<file path="src/rtl/restoring_divider_8x4_if.sv">
// Start/busy/done handshake and operand/result bus for the restoring divider.
interface restoring_divider_8x4_if #(
    parameter int unsigned W = 4
);
    logic             start;
    logic [2*W-1:0]   dividend;
    logic [W-1:0]     divisor;
    logic             busy;
    logic             done;
    logic [2*W-1:0]   q;
    logic [W-1:0]     r;
    logic             dbz;

    modport master (
        output start, dividend, divisor,
        input  busy, done, q, r, dbz
    );

    modport slave (
        input  start, dividend, divisor,
        output busy, done, q, r, dbz
    );
endinterface

</file>
<file path="src/rtl/restoring_divider_8x4.sv">
// Sequential unsigned restoring divider: 2W-bit dividend / W-bit divisor,
// one quotient bit per clock, start/busy/done handshake.
module restoring_divider_8x4 #(
    parameter int unsigned W = 4
) (
    input  logic                    clk,
    input  logic                    rst,
    restoring_divider_8x4_if.slave  div_if
);
    localparam int unsigned NW = 2 * W;
    localparam int unsigned CW = $clog2(NW + 1);

    typedef enum logic [1:0] {S_IDLE, S_RUN, S_DONE} state_e;

    state_e          state_q, state_d;
    logic [NW-1:0]   n_q, n_d;
    logic [W-1:0]    d_q, d_d;
    logic [W:0]      pr_q, pr_d;
    logic [CW-1:0]   cnt_q, cnt_d;
    logic            zdiv_q, zdiv_d;
    logic [NW-1:0]   q_q, q_d;
    logic [W-1:0]    r_q, r_d;
    logic            dbz_q, dbz_d;
    logic            busy_q, busy_d;
    logic            done_q, done_d;

    logic            accept_c;
    logic            last_c;
    logic            ge_c;
    logic [W:0]      pr_sh_c;
    logic [W:0]      pr_sub_c;
    logic [NW-1:0]   n_sh_c;

    assign accept_c = div_if.start && (state_q != S_RUN);
    assign last_c   = (cnt_q == CW'(1));

    // One restoring step: shift in the dividend MSB, subtract if it fits.
    // The quotient bit is shifted into the vacated LSB of the dividend register.
    always_comb begin
        pr_sh_c  = {pr_q[W-1:0], n_q[NW-1]};
        ge_c     = (pr_sh_c >= {1'b0, d_q});
        pr_sub_c = ge_c ? (pr_sh_c - {1'b0, d_q}) : pr_sh_c;
        n_sh_c   = {n_q[NW-2:0], ge_c};
    end

    // State register
    always_ff @(posedge clk) begin
        if (rst) begin
            state_q <= S_IDLE;
        end else begin
            state_q <= state_d;
        end
    end

    // Next-state logic
    always_comb begin
        state_d = state_q;
        unique case (state_q)
            S_IDLE:  if (accept_c) state_d = S_RUN;
            S_RUN:   if (last_c)   state_d = S_DONE;
            S_DONE:  state_d = accept_c ? S_RUN : S_IDLE;
            default: state_d = S_IDLE;
        endcase
    end

    // Output decode, registered below so busy/done change with the state
    always_comb begin
        busy_d = (state_d == S_RUN);
        done_d = (state_d == S_DONE);
    end

    // Datapath next-state. A zero divisor spends a single settle cycle in RUN
    // without iterating, so its done lands one cycle after acceptance.
    always_comb begin
        n_d    = n_q;
        d_d    = d_q;
        pr_d   = pr_q;
        cnt_d  = cnt_q;
        zdiv_d = zdiv_q;
        q_d    = q_q;
        r_d    = r_q;
        dbz_d  = dbz_q;
        if (accept_c) begin
            n_d    = div_if.dividend;
            d_d    = div_if.divisor;
            pr_d   = '0;
            zdiv_d = (div_if.divisor == '0);
            cnt_d  = (div_if.divisor == '0) ? CW'(1) : CW'(NW);
        end else if (state_q == S_RUN) begin
            cnt_d = cnt_q - CW'(1);
            if (!zdiv_q) begin
                n_d  = n_sh_c;
                pr_d = pr_sub_c;
            end
            if (last_c) begin
                if (zdiv_q) begin
                    q_d   = '1;
                    r_d   = '0;
                    dbz_d = 1'b1;
                end else begin
                    q_d   = n_sh_c;
                    r_d   = pr_sub_c[W-1:0];
                    dbz_d = 1'b0;
                end
            end
        end
    end

    always_ff @(posedge clk) begin
        if (rst) begin
            n_q    <= '0;
            d_q    <= '0;
            pr_q   <= '0;
            cnt_q  <= '0;
            zdiv_q <= 1'b0;
            q_q    <= '0;
            r_q    <= '0;
            dbz_q  <= 1'b0;
            busy_q <= 1'b0;
            done_q <= 1'b0;
        end else begin
            n_q    <= n_d;
            d_q    <= d_d;
            pr_q   <= pr_d;
            cnt_q  <= cnt_d;
            zdiv_q <= zdiv_d;
            q_q    <= q_d;
            r_q    <= r_d;
            dbz_q  <= dbz_d;
            busy_q <= busy_d;
            done_q <= done_d;
        end
    end

    assign div_if.busy = busy_q;
    assign div_if.done = done_q;
    assign div_if.q    = q_q;
    assign div_if.r    = r_q;
    assign div_if.dbz  = dbz_q;
endmodule

</file>
<file path="src/flat_wrapper.sv">
// flat-port wrapper written by rule: the top's interface ports become plain ports
module restoring_divider_8x4_flat 
#(
    parameter int unsigned W = 4
)
  (clk, rst, div_if_start, div_if_dividend, div_if_divisor, div_if_busy, div_if_done, div_if_q, div_if_r, div_if_dbz);
  restoring_divider_8x4_if #(.W(W)) div_if_i ();
  input  logic clk;
  input  logic rst;
  input wire logic [$bits(div_if_i.start)-1:0] div_if_start;
  input wire logic [$bits(div_if_i.dividend)-1:0] div_if_dividend;
  input wire logic [$bits(div_if_i.divisor)-1:0] div_if_divisor;
  output wire logic [$bits(div_if_i.busy)-1:0] div_if_busy;
  output wire logic [$bits(div_if_i.done)-1:0] div_if_done;
  output wire logic [$bits(div_if_i.q)-1:0] div_if_q;
  output wire logic [$bits(div_if_i.r)-1:0] div_if_r;
  output wire logic [$bits(div_if_i.dbz)-1:0] div_if_dbz;
  assign div_if_i.start = div_if_start;
  assign div_if_i.dividend = div_if_dividend;
  assign div_if_i.divisor = div_if_divisor;
  assign div_if_busy = div_if_i.busy;
  assign div_if_done = div_if_i.done;
  assign div_if_q = div_if_i.q;
  assign div_if_r = div_if_i.r;
  assign div_if_dbz = div_if_i.dbz;
  restoring_divider_8x4 #(.W(W)) u_core (.clk(clk), .rst(rst), .div_if(div_if_i));
endmodule
</file>
<file path="config.mk">
export PLATFORM = ihp-sg13g2
export DESIGN_NAME = restoring_divider_8x4_flat
export DESIGN_NICKNAME = d
export VERILOG_FILES = /design/src/rtl/restoring_divider_8x4_if.sv /design/src/rtl/restoring_divider_8x4.sv /design/src/flat_wrapper.sv
export SDC_FILE = /design/constraint.sdc
export NUM_CORES = 1
export LEC_CHECK = 0
export BUFFER_PORTS_ARGS = -buffer_cell sg13g2_buf_2
export CAP_MARGIN = 20
export CORE_MARGIN = 17
export CORE_UTILIZATION = 51
export CTS_CLUSTER_DIAMETER = 50
export DETAILED_ROUTE_END_ITERATION = 12
export GPL_ROUTABILITY_DRIVEN = 0
export PLACE_DENSITY = 0.8
export SLEW_MARGIN = 20
export SYNTH_ARGS = -nofsm -noshare
export SYNTH_HDL_FRONTEND = slang
export SYNTH_SLANG_ARGS = --single-unit
</file>
<file path="constraint.sdc">
create_clock -name clk -period 1.1 [get_ports clk]
set_clock_uncertainty 0.05 [all_clocks]
set_input_delay 0.11 -clock clk [delete_from_list [all_inputs] [get_ports clk]]
set_output_delay 0.11 -clock clk [all_outputs]
set_load 0.005 [all_outputs]
</file>
==> results of run 1 <==
[synthesized netlist by cell type, drive strengths merged]
cell type,n
and2,4
mux2,1
nand3,6
nor4,4
o21ai,11
xnor2,4
or2,3
inv,6
nand3b,3
nor3,21
xor2,2
dfrbpq,36
tiehi,1
or3,1
a221oi,3
nor2b,6
a22oi,1
nor2,27
buf,12
nand2,32
nand2b,6
a21oi,29
[flip-flops by register name, indices dropped and copies added, names as in the netlist]
signal and cells:
u_core.cnt_q 4, u_core.d_q 4, u_core.div_if.dbz 1, u_core.div_if.q 8, u_core.div_if.r 4, u_core.n_q 8
u_core.pr_q 4, u_core.state_q 2, u_core.zdiv_q 1
[worst min-delay path, delay by kind of cell]
| family | cells | cell delay (ns) |
|---|---|---|
| AND/OR/NAND/NOR | 2 | 0.10 |
| buffers and inverters | 1 | 0.06 |
[power by group through the flow]
stage / logic [mW] / clock network (mW) / registers [mW]
6_report: 0.347 / 0.610 / 1.89
4_1_cts: 0.314 / 0.635 / 1.88
5_1_grt: 0.388 / 0.679 / 1.89
3_5_place_dp: 0.301 / 0 / 1.90
3_3_place_gp: 0.292 / 0 / 1.90
2_1_floorplan: 0.206 / 0 / 1.90
[cell type report]
type,instances,area [um^2]
Tie cell,36,261.3
Sequential cell,36,1765
Fill cell,332,1956
Clock buffer,9,130.6
Timing Repair Buffer,74,649.6
Multi-Input combinational cell,164,1660
Inverter,6,32.66
Clock inverter,4,21.77
[kinds of logic (layout without fill, tap and decap cells)]
family,Yosys count,count (layout)
simple gates,113,113
compound gates,44,44
flops,36,36
buf+inv,18,93
xor+xnor,6,6
other cells,1,36
mux,1,1
[final timing paths]
kind	end	depth (start not counted)	from
min	u_core.n_q[3]	3	div_if_dividend[3]
max reg2reg	u_core.pr_q[0]	7	u_core.d_q[1]
min reg2reg	u_core.div_if.r[0]	2	u_core.div_if.r[0]
max	u_core.pr_q[0]	7	u_core.d_q[1]
[layer usage]
layer	vias up	wire length, um	part of all wire (%)
Metal3	57	2458	38
Metal2	738	3691	58
Metal4	6	256	4.0
Metal1	949	-	-
Metal5	-	8	0.12
[what timing repair did]
action	CTS	global route
resized for setup	5	30
pin swaps	6	10
hold buffers	0	1
setup endpoints to repair	10	30
hold endpoints to repair	0	1
setup buffers	6	3
==> results by group, run 1 <==
Worst setup path
  – Worst path max stage delay: 0.20 ns
  – Crit path max-delay family: compound AO/OA/AOI/OAI gates
  – Crit start category: flop
  – Arr. time, crit path: 1.17 ns
  – Crit-path cells: nand2b_2 -> a21oi_2 -> a221oi_1 -> buf_2 -> nor4_2 -> xnor2_1 -> a21oi_1
  – Endpoint type of the worst setup path: flop
  – Slowest stage cell on the critical path: dfrbpq_2
  – Worst R2R Setup Slack: -0.01 ns
  – WP data required: 1.16 ns
  – CP bufs+invs: 1
  – WS Path Type: flop to flop
  – Crit path max fanout: 4

Detailed routing
  – Final ANT Viol Nets: 0
  – First DRT Iteration DRCs: 90
  – Routed WL: 6.413 mm
  – DRC viols: 0
  – Via density: 5.319
  – Vias: 1,750
  – WL/cell: 19.49 um
  – DR pass1 iterations: 8

Clocking
  – Root Buffer: buf_4
  – Skew-Pair Late Insertion Delay: 0.22 ns
  – Worst-path clk slew: 0.04 ns
  – Num CTS Buffers: 9
  – Sink Count: 36
  – Longest Clk Path Bufs: 2
  – CTS tree: built
  – CTS H-tree lvls: 3

Synthesis
  – Simple logic cell fraction of the synthesized area: 28.59%
  – Mux cell area share after synthesis: 0.5305%
  – Synth unique cells: 29
  – Largest family of logic cells by synthesized area: simple AND/OR/NAND/NOR gates
  – Xor and xnor fraction of the mapped netlist area: 2.546%
  – Top-area cell type share of the netlist area: 51.57%
  – Seq/Total Area, Yosys: 51.57%
  – Mapped Area: 0.003420 mm^2
  – Avg Synthesized Cell Area: 15.62 um^2
  – Compound-Gate Fraction of Synth Area: 12.36%
  – Flops & latches, synth: 36
  – Warnings from Yosys: 1
  – Post-synth top area cell: dfrbpq_1
  – Post-Synthesis Cells: 219
  – Synth area leaders: dfrbpq_1 52%, a21oi_1 7.4%, nand2_1 6.8%

Cells and area
  – Non-filler cells, final: 329
  – # diodes: 0
  – Share of cells above drive strength 1: 25.84%
  – Layout area overhead: 32.20%
  – Design area: 0.004521 mm^2
  – Final Util: 69.80%
  – Final nets: 342
  – Most frequent cells in the layout: 40 x buf_2, 36 x tiehi, 35 x dfrbpq_1
  – Commonest non-fill, non-tap cell in the layout: buf_2

Power and ir drop
  – Total power: 2.845 mW
  – P per Cell Area: 629.3 mW/mm^2
  – Pleak: 142.9 nW
  – Comb pwr share: 12.2%
  – Int Power: 2.319 mW
  – Peak supply drop: 4210 uV
  – Clk pwr share: 21.4%
  – Switching share of power: 18.50%
  – Sw Pwr: 526.4 uW
  – Seq pwr share: 66.4%

STA
  – Final period utilization: 101.3%
  – Setup_tns: -0.05638 ns
  – Max-fanout violation count: 0
  – Slew HR: 91.64%
  – Hold_ws: 0.02285 ns
  – Fin. Hold Viols: 0
  – Worst Max-Slew Pin Slew: 0.2095 ns
  – Unrepaired setup endpoints after global routing: yes
  – Count of pins over their slew limit: 0
  – FMAX: 897.3 MHz
  – Final setup fails: 5
  – Final worst path period need: 1.114 ns
  – Final setup margin: -0.01446 ns

Floorplan
  – Initial cell density of the core: 52.80%
  – Die Height: 115.9 um
  – Top-level I/O count: 30
  – Tapcells: 0
  – Die width: 115.9 um
  – Rows: 21
  – Die area: 0.01343 mm^2
  – Core area: 0.006477 mm^2

Global route
  – Metal3 Resource Use GR: 9.295%
  – Global routing usage on Metal4: 0%
  – Vias in the first global route: 1,702
  – Largest net degree at the start of global routing: 9
  – First-pass GRT wire length: 10.19 mm
  – Metal2 usage: 18.69%
  – GR Overflow Total: 0
  – Initial antenna violation count: 0
  – GR peak layer: Metal2
  – Gr usage total: 6.675%

Worst hold path
  – Worst Hold Class: input pin to flop

Placed design
  – Dpl cells: 306
  – HPWL after DPL: 4.887 mm
  – Placed Instance Area: 0.004104 mm^2
  – Buffers added on ports: 29
  – Pre-CTS WS: -0.06329 ns

Job
  – Maximum Capacitance Violations: 0

Run status
  – Violated checks: setup timing
  – Status: complete, but fails checks
No activity file was read; power rests on OpenSTA's default activity.
==> run 2: changes to the inputs <==
- CORE_UTILIZATION: 51 -> 45
- PLACE_DENSITY: 0.8 -> 0.72
==> results by group, run 2 (synthesis gave the netlist of run 1 again) <==
Global route
  – Vias in the first global route: 1,724 (was 1,702)
  – GR Overflow Total: 0 (unchanged)
  – Largest net degree at the start of global routing: 9 (unchanged)
  – Gr usage total: 6.100% (was 6.675%)
  – Initial antenna violation count: 0 (unchanged)
  – First-pass GRT wire length: 10.08 mm (was 10.19 mm)

Cells and area
  – Final nets: 341 (was 342)
  – # diodes: 0 (unchanged)
  – Register Area: 0.001767 mm^2 (was 0.001765 mm^2)
  – Layout fillers: 414 (was 332)
  – Commonest non-fill, non-tap cell in the layout: buf_2 (unchanged)
  – Most frequent cells in the layout: 39 x buf_2, 36 x tiehi, 34 x dfrbpq_1 (was 40 x buf_2, 36 x tiehi, 35 x dfrbpq_1)
  – Share of cells above drive strength 1: 25.00% (was 25.84%)
  – Area of the multi-input gates: 0.001642 mm^2 (was 0.001660 mm^2)
  – Layout area overhead: 31.46% (was 32.20%)

Worst setup path
  – WS Path Type: flop to flop (unchanged)
  – Endpoint type of the worst setup path: flop (unchanged)
  – FF-to-FF Start: u_core.cnt_q[1] (was u_core.d_q[1])
  – Crit start category: flop (unchanged)
  – Worst path max stage delay: 0.22 ns (was 0.20 ns)
  – Critical path depth in cells: 7 (unchanged)
  – Worst R2R Setup Slack: -0.02 ns (was -0.01 ns)
  – Arr. time, crit path: 1.16 ns (was 1.17 ns)
  – CP bufs+invs: 2 (was 1)
  – Crit path max-delay family: simple AND/OR/NAND/NOR gates (was compound AO/OA/AOI/OAI gates)
  – Reg-to-reg endpoint: u_core.div_if.q[0] (was u_core.pr_q[0])
  – CP startpoint: u_core.cnt_q[1] (was u_core.d_q[1])
  – Crit path max fanout: 6 (was 4)
  – Slowest stage cell on the critical path: or2_2 (was dfrbpq_2)
  – Worst Reg-to-Reg Cells: 7 (unchanged)
  – WP data required: 1.15 ns (was 1.16 ns)
  – Crit-path cells: nor2_2 -> nand3_1 -> or2_2 -> buf_2 -> buf_8 -> nor3_2 -> nor3_1 (was nand2b_2 -> a21oi_2 -> a221oi_1 -> buf_2 -> nor4_2 -> xnor2_1 -> a21oi_1)

Floorplan
  – Tapcells: 0 (unchanged)
  – Initial cell density of the core: 47.34% (was 52.80%)
  – Die area: 0.01468 mm^2 (was 0.01343 mm^2)
  – Die width: 121.2 um (was 115.9 um)
  – Rows: 22 (was 21)
  – Core area: 0.007225 mm^2 (was 0.006477 mm^2)
  – Top-level I/O count: 30 (unchanged)
  – Die Height: 121.2 um (was 115.9 um)

Power and ir drop
  – Pleak: 184.9 nW (was 142.9 nW)
  – P per Cell Area: 629.2 mW/mm^2 (was 629.3 mW/mm^2)
  – Total power: 2.829 mW (was 2.845 mW)
  – Peak supply drop: 5795 uV (was 4210 uV)

Job
  – Maximum Capacitance Violations: 0 (unchanged)

Worst hold path
  – Hold path cells: 3 (unchanged)
  – Hold endpoint: u_core.d_q[1] (was u_core.n_q[3])
  – Worst Hold Class: input pin to flop (unchanged)
  – Worst hold start: div_if_divisor[1] (was div_if_dividend[3])

STA
  – Unrepaired setup endpoints after global routing: yes (unchanged)
  – Final setup fails: 5 (unchanged)
  – Fin. Hold Viols: 0 (unchanged)
  – Final period utilization: 101.4% (was 101.3%)
  – Slew HR: 91.25% (was 91.64%)
  – FMAX: 896.3 MHz (was 897.3 MHz)
  – Final setup margin: -0.01569 ns (was -0.01446 ns)
  – Final worst path period need: 1.116 ns (was 1.114 ns)
  – Count of pins over their slew limit: 0 (unchanged)
  – Max-fanout violation count: 0 (unchanged)
  – Worst Max-Slew Pin Slew: 0.2194 ns (was 0.2095 ns)

Detailed routing
  – Vias: 1,698 (was 1,750)
  – Routed Metal2 length: 3.614 mm (was 3.691 mm)
  – DR pass1 iterations: 4 (was 8)
  – Via density: 5.177 (was 5.319)
  – First DRT Iteration DRCs: 89 (was 90)
  – WL/cell: 19.36 um (was 19.49 um)
  – DRC viols: 0 (unchanged)
  – Detail Route Metal4 WL: 99 um (was 256 um)
  – Routed WL: 6.350 mm (was 6.413 mm)
  – Top sig layer: Metal4 (was Metal5)
  – Metal3 routed WL: 2.635 mm (was 2.458 mm)
  – Final ANT Viol Nets: 0 (unchanged)

Clocking
  – Num CTS Buffers: 9 (unchanged)
  – CTS Hold Bufs: 0 (unchanged)
  – Root Buffer: buf_4 (unchanged)
  – Skew-Pair Late Insertion Delay: 0.22 ns (about the same)
  – Worst-path clk slew: 0.04 ns (about the same)
  – CTS tree: built (unchanged)
  – Longest Clk Path Bufs: 2 (unchanged)
  – CTS H-tree lvls: 3 (unchanged)
  – Sink Count: 36 (unchanged)

Placed design
  – Pre-CTS WS: -0.04163 ns (was -0.06329 ns)
  – HPWL after DPL: 4.824 mm (was 4.887 mm)
  – Buffers added on ports: 29 (unchanged)

Run status
  – Status: complete, but fails checks (unchanged)
  – Violated checks: setup timing (unchanged)
-- run 2: cell types whose count changed in the layout (fill, tap and decap cells not counted), sizes merged --
cell	previous run	this run
dlygate4sd3	1	0
-- run 2: worst reg2reg max path, stage delays in order, from the launching register on --
cell	delay, ns
dfrbpq_1	0.19
nor2_2	0.06
nand3_1	0.16
or2_2	0.22
buf_2	0.10
buf_8	0.08
nor3_2	0.09
nor3_1	0.05
-- run 2: timing repair --
| action | in CTS | in global routing |
|---|---|---|
| pin swaps | 9 | 10 |
| gates resized for setup | 7 | 23 |
| endpoints found under the setup margin | 8 | 32 |
| setup buffers | 7 | 3 |
-- run 2: report_power, final --
part / internal [mW] / switching, mW
registers: 1.85 / 0.0359
logic: 0.150 / 0.187
clock network: 0.310 / 0.292
total: 2.31 / 0.515
-- run 2: stage by stage --
step                setup TNS, ns  util [%]  area (um^2)  cells  hold WS, ns
finish                   -0.04872     62.23         4496    328      0.02026
global route               -1.179     62.23         4496    328      0.01106
CTS                      -0.05288     60.45         4367    326      0.01310
detailed placement        -0.1268     56.98         4117    306       0.2382
global placement                0     56.98         4117    306       0.2233
floorplan                       0         -         3674    254       0.1656
-- run 2: layout make-up --
class / instances / area share, %
timing repair buffer: 73 / 14.25
tie: 36 / 5.811
clock buffer: 9 / 2.906
clock inverter: 4 / 0.4843
sequential: 36 / 39.31
inverter: 6 / 0.7264
multi-input combinational: 164 / 36.52
-- run 2: worst max path at each step --
stage	to	slack (ns)
detailed placement	u_core.div_if.r[1]	-0.04
CTS	u_core.div_if.r[1]	-0.03
floorplan	u_core.pr_q[0]	0.03
finish	u_core.div_if.q[0]	-0.02
global placement	u_core.div_if.r[3]	0.006
global route	u_core.pr_q[0]	-0.11
-- run 2: per-layer routing --
metal / track usage, % / vias up
Metal2: 16.03 / 725
Metal4: 0 / 0
Metal3: 9.181 / 24
Metal1: - / 949
Metal5: 0 / -
